### config.mk
export PLATFORM = asap7
export DESIGN_NAME = multiples_fifo_ctrl
export DESIGN_NICKNAME = d
export VERILOG_FILES = /design/src/rtl/multiples_fifo_ctrl.sv
export SDC_FILE = /design/constraint.sdc
export NUM_CORES = 1
export LEC_CHECK = 0
export BUFFER_PORTS_ARGS = -buffer_cell BUFx4_ASAP7_75t_R
export CORE_AREA = 0.8 0.8 6 6.2
export CORNER = BC
export DETAILED_ROUTE_END_ITERATION = 10
export DIE_AREA = 0 0 6.8 7
export PLACE_DENSITY_LB_ADDON = 0.12
export SKIP_LAST_GASP = 1
export SLEW_MARGIN = 20
export SYNTH_ARGS = -nofsm -noshare
export SYNTH_HDL_FRONTEND = slang
export SYNTH_SLANG_ARGS = --single-unit
### constraint.sdc
# times in ps, capacitances in fF
create_clock -name clk -period 570 [get_ports clk]
set_clock_uncertainty 20 [all_clocks]
set_input_delay 0 -clock clk [delete_from_list [all_inputs] [get_ports clk]]
set_output_delay 0 -clock clk [all_outputs]
set_load 1 [all_outputs]
### src/rtl/multiples_fifo_ctrl.sv
// rtl/multiples_fifo_ctrl.sv - pointer/handshake controller for the 10-slot multiples array
module multiples_fifo_ctrl #(
  parameter int DEPTH      = 10,
  parameter int ADDR_WIDTH = 4,
  parameter int DATA_WIDTH = 3
) (
  input  logic                  clk,
  input  logic                  rst,
  input  logic                  flush,
  input  logic                  push_valid,
  input  logic [DATA_WIDTH-1:0] push_data,
  output logic                  push_ready,
  output logic                  pop_valid,
  output logic [DATA_WIDTH-1:0] pop_data,
  input  logic                  pop_ready,
  output logic                  mem_write_enable,
  output logic [ADDR_WIDTH-1:0] mem_write_address,
  output logic [DATA_WIDTH-1:0] mem_write_data,
  output logic [ADDR_WIDTH-1:0] mem_read_address,
  input  logic [DATA_WIDTH-1:0] mem_read_data,
  output logic [ADDR_WIDTH-1:0] count,
  output logic                  full,
  output logic                  empty,
  output logic                  overflow_err
);

  localparam logic [ADDR_WIDTH-1:0] LAST_SLOT = ADDR_WIDTH'(DEPTH - 1);
  localparam logic [ADDR_WIDTH-1:0] FULL_CNT  = ADDR_WIDTH'(DEPTH);

  logic [ADDR_WIDTH-1:0] wr_ptr;
  logic [ADDR_WIDTH-1:0] rd_ptr;
  logic                  push;
  logic                  pop;

  function automatic logic [ADDR_WIDTH-1:0] next_slot(input logic [ADDR_WIDTH-1:0] p);
    return (p == LAST_SLOT) ? '0 : p + 1'b1;
  endfunction

  assign full       = (count == FULL_CNT);
  assign empty      = (count == '0);
  assign push_ready = !full;
  assign pop_valid  = !empty;
  assign push       = push_valid && push_ready;
  assign pop        = pop_valid && pop_ready;

  // The array decodes the write address as (addr-1) mod DEPTH, hence the +1 encoding.
  assign mem_write_enable  = push && !rst && !flush;
  assign mem_write_address = next_slot(wr_ptr);
  assign mem_write_data    = push_data;
  assign mem_read_address  = rd_ptr;
  assign pop_data          = mem_read_data;

  always_ff @(posedge clk) begin
    if (rst) begin
      wr_ptr       <= '0;
      rd_ptr       <= '0;
      count        <= '0;
      overflow_err <= 1'b0;
    end else if (flush) begin
      wr_ptr <= '0;
      rd_ptr <= '0;
      count  <= '0;
    end else begin
      if (push) wr_ptr <= next_slot(wr_ptr);
      if (pop)  rd_ptr <= next_slot(rd_ptr);
      case ({push, pop})
        2'b10:   count <= count + 1'b1;
        2'b01:   count <= count - 1'b1;
        default: count <= count;
      endcase
      if (push_valid && full) overflow_err <= 1'b1;
    end
  end

endmodule

* Yosys cells after proc, flatten, opt, wreduce, memory -nomap -nowiden *
Cells that the tools add are included.

storage, ports and cells
  bits in registers = 13
  latch bits = 0
  bits in writable memories = 0
  ROM bits = 0
  input port bits = 11
  logic and storage cells = 30
  memories kept = 0

operators by class
  add/subtract/negate cells = 4
  multipliers = 0
  divide/modulo/power cells = 0
  order comparisons = 0
  eq/ne operators = 5
  shift operators = 0
  mux-type cells = 3
  bitwise gates (word level) = 1
  reduce and logical (&&, ||, !) cells = 13

operators by type and width
  operator                                          count
  adder 4 x 1 -> 4 bit, second input constant       3
  == test 4 bit, second input constant              3
  2-to-1 mux 4 bit                                  2
  one-hot mux 4 bit (2 select lines)                1
  logical AND 1 bit                                 5
  zero test 1 bit                                   4
  zero test 4 bit                                   1
  subtractor 4 x 1 -> 4 bit, second input constant  1
  == test 2 x 1 -> 1 bit, second input constant     1
  == test 2 bit, second input constant              1
  AND reduction 2 bit                               1
  nonzero test 2 bit                                1
  OR reduction 2 bit                                1
  inverter 1 bit                                    1

* Longest topological paths before layout *
Gate-level depths: netlist of the first run.

  depth after elaboration = 5
  depth in mapped cells = 8
  depth with buffers taken out = 8

* Least setup slack after synthesis of the first run *
OpenSTA, ideal clock, no wires.

  path type = flip-flop to flip-flop
  from = reg count[3]
  to = reg count[2]
  setup time = 14.9 ps
  arrival = 217.1 ps
  required time = 535.1 ps
  path slack = 317.9 ps
  cell stages (with the launch flop) = 9
  path buffers = 0
  clock period less this slack = 252.1 ps
  cells stage by stage = DFFHQNx1 -> OR2x2 -> OAI21x1 -> AND3x1 -> FAx1 -> AND2x2 -> AO33x2 -> XNOR2x1 -> AND2x4

on the way
  word-level cells in the longest chain between the ends = 5
  elaborated cells between the ends (all ways) = 10
  those cells by class = 3 x eq/ne; 1 x mux; 6 x reduce/logical

ends and longest elaborated chain
  element                                                                   line    source
  start: declaration                                                        21      output logic [ADDR_WIDTH-1:0] count,
  start signal: assignment                                                  67      2'b10: count <= count + 1'b1;
  start signal: assignment                                                  68      2'b01: count <= count - 1'b1;
  start signal: assignment                                                  69      default: count <= count;
  == test 4 bit or zero test 4 bit (tied branches)                          39, 40
  zero test 1 bit (on tied branches)                                        41, 42
  logical AND 1 bit (on tied branches)                                      43, 44
  == test 2 x 1 -> 1 bit or == test 2 bit (tied branches)                   66      case ({push, pop})
  one-hot mux 4 bit (2 select lines) or nonzero test 2 bit (tied branches)  n/a

Several ways; a longest one is shown, not always the timed one.
A chain may end at the register's enable or synchronous reset.

* Final worst setup path of the first run *
Same ends and word-level chain as after synthesis.

==> results of run 1 <==
==> metrics by stage <==
step / total power (µW) / worst slack (ps) / std cells / area, µm² / utilization
after floorplan: 52.6 / 318 / 97 / 11.8 / -
after global placement: 57.5 / 313 / 149 / 14.5 / 0.546
after detailed placement: 57.6 / 309 / 149 / 14.5 / 0.546
after CTS: 80.4 / 313 / 176 / 16.5 / 0.620
after global routing: 82.6 / 305 / 176 / 16.5 / 0.620
final: 80.0 / 313 / 176 / 16.5 / 0.620
==> power breakdown <==
group | leakage, µW | switching (µW) | internal, µW | total, µW
combinational | 0.00895 | 8.63 | 13.3 | 22.0
sequential | 0.00213 | 1.75 | 35.8 | 37.5
clock | 0.000174 | 11.1 | 9.34 | 20.5
==> sequential cells by signal (all words and copies together), names as in the netlist <==
register,count
count,4
mem_read_address,4
wr_ptr,4
overflow_err,1
==> area by class of cell <==
cell class	instances	share of cell area
flip-flops and latches	13	0.230
inverters	17	0.0451
clock buffers	4	0.0177
well taps	38	0.0672
multi-input cells	59	0.402
repair buffers	45	0.238
==> logic make-up (layout without fill, tap and decap cells) <==
group	count (synthesis)	count (layout)
compound gates	18	18
simple gates	34	34
buf+inv	25	66
flops	13	13
fa+ha+maj	1	1
xor+xnor	6	6
==> routing by layer <==
layer	wire [µm]	share of wire	vias up	GRT usage
M1	-	-	388	-
M2	81	0.38	471	0.131
M3	102	0.48	62	0.115
M4	24	0.11	15	0.0271
M5	5	0.023	0	0.0188
M6	0	0	0	0
M7	0	0	-	0
==> timing repair <==
item	4_1_cts	5_1_grt
hold buffers	23	0
setup buffers	0	0
setup endpoints to repair	0	0
endpoints found under the hold margin	13	0
==> placed cells by master (no fill, tap or decap) <==
cell type / count
AND2x2: 3
AND2x4: 2
AND3x1: 5
AND4x1: 3
AND4x2: 1
AO21x1: 2
AO33x2: 1
AOI21x1: 3
BUFx2: 27
BUFx4: 22
DFFHQNx1: 13
FAx1: 1
INVx1: 17
NAND2x1: 8
NOR2x1: 4
NOR2x2: 1
OA211x2: 5
OA21x2: 3
OA31x2: 1
OAI21x1: 3
OR2x2: 2
OR2x6: 1
OR3x1: 3
OR4x1: 1
XNOR2x1: 1
XNOR2x2: 5
==> worst max-delay path by stage <==
| stage | endpoint | slack [ps] | startpoint | cells after the start |
|---|---|---|---|---|
| floorplan | count[2]$_SDFFE_PP0P_ | 318 | count[3]$_SDFFE_PP0P_ | 8 |
| global placement | count[2]$_SDFFE_PP0P_ | 313 | count[3]$_SDFFE_PP0P_ | 8 |
| detailed placement | count[2]$_SDFFE_PP0P_ | 309 | count[3]$_SDFFE_PP0P_ | 8 |
| CTS | count[2]$_SDFFE_PP0P_ | 313 | count[3]$_SDFFE_PP0P_ | 8 |
| global route | count[2]$_SDFFE_PP0P_ | 305 | count[3]$_SDFFE_PP0P_ | 8 |
| finish | count[2]$_SDFFE_PP0P_ | 313 | count[3]$_SDFFE_PP0P_ | 8 |
==> critical path, stage by stage, from the launching register on <==
cell      delay [ps]
DFFHQNx1          53
OR2x2             25
OAI21x1           30
AND3x1            26
FAx1              19
AND2x2            20
AO33x2            31
XNOR2x1           10
AND2x4            16
==> out/qor.yml, run 1 <==
synthesis:
  synth_top_area_frac: 0.323
  synth_compound_area_frac: 0.181
  avgSynthCellArea_um2: 0.121
  async_flop_share: 0
  yosysTopAreaCell: "DFFHQNx1"
  synth_seq_cells: 13
  ys_warn_count: 1
  syn-num-nets: 109
  synth_ff_type: "DFFHQNx1"
  syn_inst: 97
  yosysSeqAreaShare: 0.323
  synth_most_common_cell: "INVx1"
  synthAdderAreaFrac: 0.0174
  synth_comb_area_leader: "simple AND/OR/NAND/NOR gates"
  synth-simple-area-share: 0.283
  synth_cell_types: 25
  netlist_area_um2: 11.8
  ys_top_cells_by_count: "17 x INVx1, 13 x DFFHQNx1, 8 x BUFx2, 8 x NAND2x1"
  synth.area.top_cells: "DFFHQNx1 32%, XNOR2x2 6.8%, INVx1 6.3%"
  synthXorXnorAreaFrac: 0.0831
layout:
  antenna_cells: 0
  area_growth_pct: 40.3
  fill_cells: 167
  drive_above_1_share: 0.536
  multi_input_area_um2: 6.63
  final_nets: 151
  ff_latch_area_um2: 3.79
floorplan:
  die_h_um: 7
  start_util: 0.442
  fp.dieArea_um2: 47.6
  placementRows: 19
  io_pins: 35
  die_x_um: 6.80
  core_um2: 26.6
timing:
  post-route-period-util: 0.450
  max_freq_ghz: 3.90
  maxSlewHeadroom: 0.797
  finalSetupViolCount: 0
  rsz0062_at_grt: "false"
  tightest_slew_ps: 65.1
  setup-tns-final_ps: 0
  hold_violations: 0
  timing.final.crit_period_ps: 257
  holdWs_ps: 2.16
  slew_violations: 0
grt:
  track_usage: 0.0595
  grt_pass1_vias: 926
  grt_pass1_wl_um: 362
  grt-ovfl-total: 0
  grt_max_degree: 14
worst_setup_path:
  cp.arrival_ps: 262
  startpoint_type: "flip-flop"
  worstPathRequired_ps: 575
  regToRegStartpoint: "count[3]$_SDFFE_PP0P_"
  rr_worst_depth: 8
  r2r_end: "count[2]$_SDFFE_PP0P_"
  path_class: "flip-flop to flip-flop"
  end_kind: "flip-flop"
  reg2reg_slack_ps: 313
  crit_fanout: 10
clocking:
  cts_max_path_buffers: 2
  insertion_delay_ps: 30
  root_buffer: "BUFx2"
  cts_max_level: 1
  cts_resized: 0
  cts.sinks: 13
  clkSlewWorstSetupHoldPaths_ps: 18
  cts_buffers: 3
  cts_tree: "built"
power_and_ir_drop:
  power_density_nw_per_um2: 4850
  peakVddDrop_uv: 2350
  leakage_uw: 0.0113
placement:
  io_buffer_count: 22
  hpwl_um: 148
  place_congestion: 0.472
route:
  wirelength_um: 214
  vias: 936
  dr.pass1.iters: 2
  drc: 0
  ant_nets: 0
  post_drt_wl_per_cell_um: 1.22
  drtIter0Drc: 6
  avgViaCountPerCell: 5.32
hold_path:
  hold_end: "mem_write_data[2]"
  hp-start: "push_data[2]"
  whs_path_depth: 2
  hp-class: "input pin to primary output"
job:
  max_cap_violations: 0
status:
  status: "finished clean"
(Power assumes the default switching activity.)
==> run 2: changes to the inputs <==
--- a/config.mk
+++ b/config.mk
@@ -6,10 +6,10 @@
 export NUM_CORES = 1
 export LEC_CHECK = 0
 export BUFFER_PORTS_ARGS = -buffer_cell BUFx4_ASAP7_75t_R
-export CORE_AREA = 0.8 0.8 6 6.2
+export CORE_AREA = 0.8 0.8 6.1 6.3
 export CORNER = BC
 export DETAILED_ROUTE_END_ITERATION = 10
-export DIE_AREA = 0 0 6.8 7
+export DIE_AREA = 0 0 6.9 7.1
 export PLACE_DENSITY_LB_ADDON = 0.12
 export SKIP_LAST_GASP = 1
 export SLEW_MARGIN = 20
==> constraint.sdc (replaced) <==
# times in ps, capacitances in fF
create_clock -name clk -period 210 [get_ports clk]
set_clock_uncertainty 20 [all_clocks]
set_input_delay 0 -clock clk [delete_from_list [all_inputs] [get_ports clk]]
set_output_delay 0 -clock clk [all_outputs]
set_load 1 [all_outputs]
==> run 2 against run 1 <==
  * The flow now finishes with violations (negative setup slack)
  * Maximum frequency is 17% higher
  * Final cell count is 5.7% higher
  * Non-clock buffer count is 8 higher
  * Hold slack is the same
  * Wire length is 4.7% higher
  * Via count increased by 1.6%
  * Flip-flop and latch count is the same
  * Combinational power increased to 3.1 times the previous value
  * Power rose to 2.8 times the previous value
  * Clock-buffer cell count stayed put
  * Critical path type unchanged
  * Largest cell class unchanged
==> out/qor.yml, run 2 (synthesis gave the netlist of run 1 again) <==
clocking:
  root_buffer: "BUFx2"  # unchanged
  insertion_delay_ps: 30  # about the same
  cts_tree: "built"  # unchanged
  clkSlewWorstSetupHoldPaths_ps: 18  # about the same
  cts_max_path_buffers: 2  # unchanged
  cts_buffers: 3  # unchanged
  cts_max_level: 1  # unchanged
  cts.sinks: 13  # unchanged
route:
  m2Wirelength_um: 89  # was 81 µm
  vias: 951  # was 936
  top_layer_used: "M5"  # unchanged
  ant_nets: 0  # unchanged
  dr.pass1.iters: 2  # unchanged
  m3WireLength_um: 102  # unchanged
  wl_m4_um: 23  # was 24 µm
  drtIter0Drc: 17  # was 6
  post_drt_wl_per_cell_um: 1.20  # was 1.22 µm
  drc: 0  # unchanged
  avgViaCountPerCell: 5.11  # was 5.32
  wirelength_um: 224  # was 214 µm
worst_setup_path:
  end_kind: "flip-flop"  # unchanged
  r2r_end: "count[2]$_SDFFE_PP0P_"  # unchanged
  startpoint_type: "flip-flop"  # unchanged
  cp.arrival_ps: 224  # was 262 ps
  path_class: "flip-flop to flip-flop"  # unchanged
  critPathLaunch: "count[2]$_SDFFE_PP0P_"  # was count[3]$_SDFFE_PP0P_
  reg2reg_slack_ps: -9  # was 313 ps
  worstPathRequired_ps: 216  # was 575 ps
  rr_worst_depth: 8  # unchanged
  regToRegStartpoint: "count[2]$_SDFFE_PP0P_"  # was count[3]$_SDFFE_PP0P_
  crit_fanout: 4  # was 10
status:
  violations: "negative setup slack"
  status: "complete, but fails checks"  # was finished clean
timing:
  timing.final.ws_setup_ps: -8.95  # was 313 ps
  timing.final.crit_period_ps: 219  # was 257 ps
  tightest_slew_ps: 66.9  # was 65.1 ps
  hold_violations: 0  # unchanged
  slew_violations: 0  # unchanged
  max_freq_ghz: 4.57  # was 3.90 GHz
  finalSetupViolCount: 1  # was 0
  rsz0062_at_grt: "true"  # was false
  maxSlewHeadroom: 0.791  # was 0.797
  post-route-period-util: 1.04  # was 0.450
  holdWs_ps: 2.16  # unchanged
floorplan:
  die_x_um: 6.90  # was 6.80 µm
  placementRows: 20  # was 19
  die_h_um: 7.10  # was 7 µm
  fp.dieArea_um2: 49.0  # was 47.6 µm²
  io_pins: 35  # unchanged
  core_um2: 28.3  # was 26.6 µm²
  start_util: 0.415  # was 0.442
layout:
  drive_above_1_share: 0.575  # was 0.536
  area_growth_pct: 47.2  # was 40.3%
  antenna_cells: 0  # unchanged
  final_area_um2: 17.3  # was 16.5 µm²
  fin_cells: 186  # was 176
  final_nets: 159  # was 151
  ff_latch_area_um2: 3.81  # was 3.79 µm²
  final_common_cell: "BUFx2"  # unchanged
  multi_input_area_um2: 6.63  # unchanged
  mostFrequentLayoutCells: "26 x BUFx2, 22 x BUFx4, 16 x INVx1"  # was 27 x BUFx2, 22 x BUFx4, 17 x INVx1
  fill_cells: 166  # was 167
placement:
  dp_cells: 159  # was 149
  placed_area_um2: 15.3  # was 14.5 µm²
  place_congestion: 0.502  # was 0.472
  hpwl_um: 169  # was 148 µm
  io_buffer_count: 22  # unchanged
hold_path:
  whs_path_depth: 2  # unchanged
  hp-class: "input pin to primary output"  # unchanged
  hold_end: "mem_write_data[2]"  # unchanged
  hp-start: "push_data[2]"  # unchanged
power_and_ir_drop:
  leakage_uw: 0.0122  # was 0.0113 µW
  peakVddDrop_uv: 5380  # was 2350 µV
  power_density_nw_per_um2: 13100  # was 4850 nW/µm²
grt:
  track_usage: 0.0621  # was 0.0595
  grt_pass1_vias: 956  # was 926
  grt-ovfl-total: 0  # unchanged
  grt_max_degree: 14  # unchanged
  grt_pass1_wl_um: 402  # was 362 µm
job:
  max_cap_violations: 0  # unchanged
[run 2: report_power, final]
group          leakage (µW)  switching, µW  internal [µW]
registers           0.00218           3.47           97.0
clock network      0.000174           31.5           25.4
logic               0.00989           26.3           42.6
total                0.0122           61.3            165
[run 2: worst max-delay path, cell delays in order, from the launching register on]
cell and delay (ps):
DFFHQNx1 48, AND4x2 30, INVx2 6, AND3x1 14
FAx1 22, AND2x2 18, AO33x2 23, XNOR2x1 17
AND2x4 15
[run 2: timing repair]
action,CTS,global route
pin swaps,8,0
gates resized for setup,1,0
hold buffers,22,0
hold endpoints to repair,11,0
setup buffers,1,0
endpoints found under the setup margin,1,1
[run 2: cell type report]
class,instances,share of cell area
tap,40,0.0675
timing repair buffer,53,0.268
multi-input combinational,59,0.384
sequential,13,0.220
clock buffer,4,0.0169
inverter,17,0.0438
[run 2: worst max path at each step]
stage	to	slack (ps)	depth (start not counted)
CTS	count[2]$_SDFFE_PP0P_	-9	8
finish	count[2]$_SDFFE_PP0P_	-9	8
floorplan	count[2]$_SDFFE_PP0P_	-42	8
detailed placement	count[2]$_SDFFE_PP0P_	-17	8
global placement	count[2]$_SDFFE_PP0P_	-15	8
global route	count[2]$_SDFFE_PP0P_	-15	8
[run 2: stage by stage]
stage | worst slack (ps) | TNS [ps] | power [µW] | utilization
2_1_floorplan | -41.8 | -45.4 | 143 | -
3_3_place_gp | -15.4 | -15.4 | 163 | 0.541
3_5_place_dp | -16.8 | -16.8 | 163 | 0.541
4_1_cts | -9.35 | -9.35 | 228 | 0.611
5_1_grt | -15.1 | -15.1 | 234 | 0.611
6_report | -8.95 | -8.95 | 226 | 0.611
[run 2: layer usage]
layer,vias up,global-route usage
M5,0,0.0213
M2,471,0.135
M4,15,0.0277
M7,-,0
M6,0,0
M3,60,0.120
M1,405,-
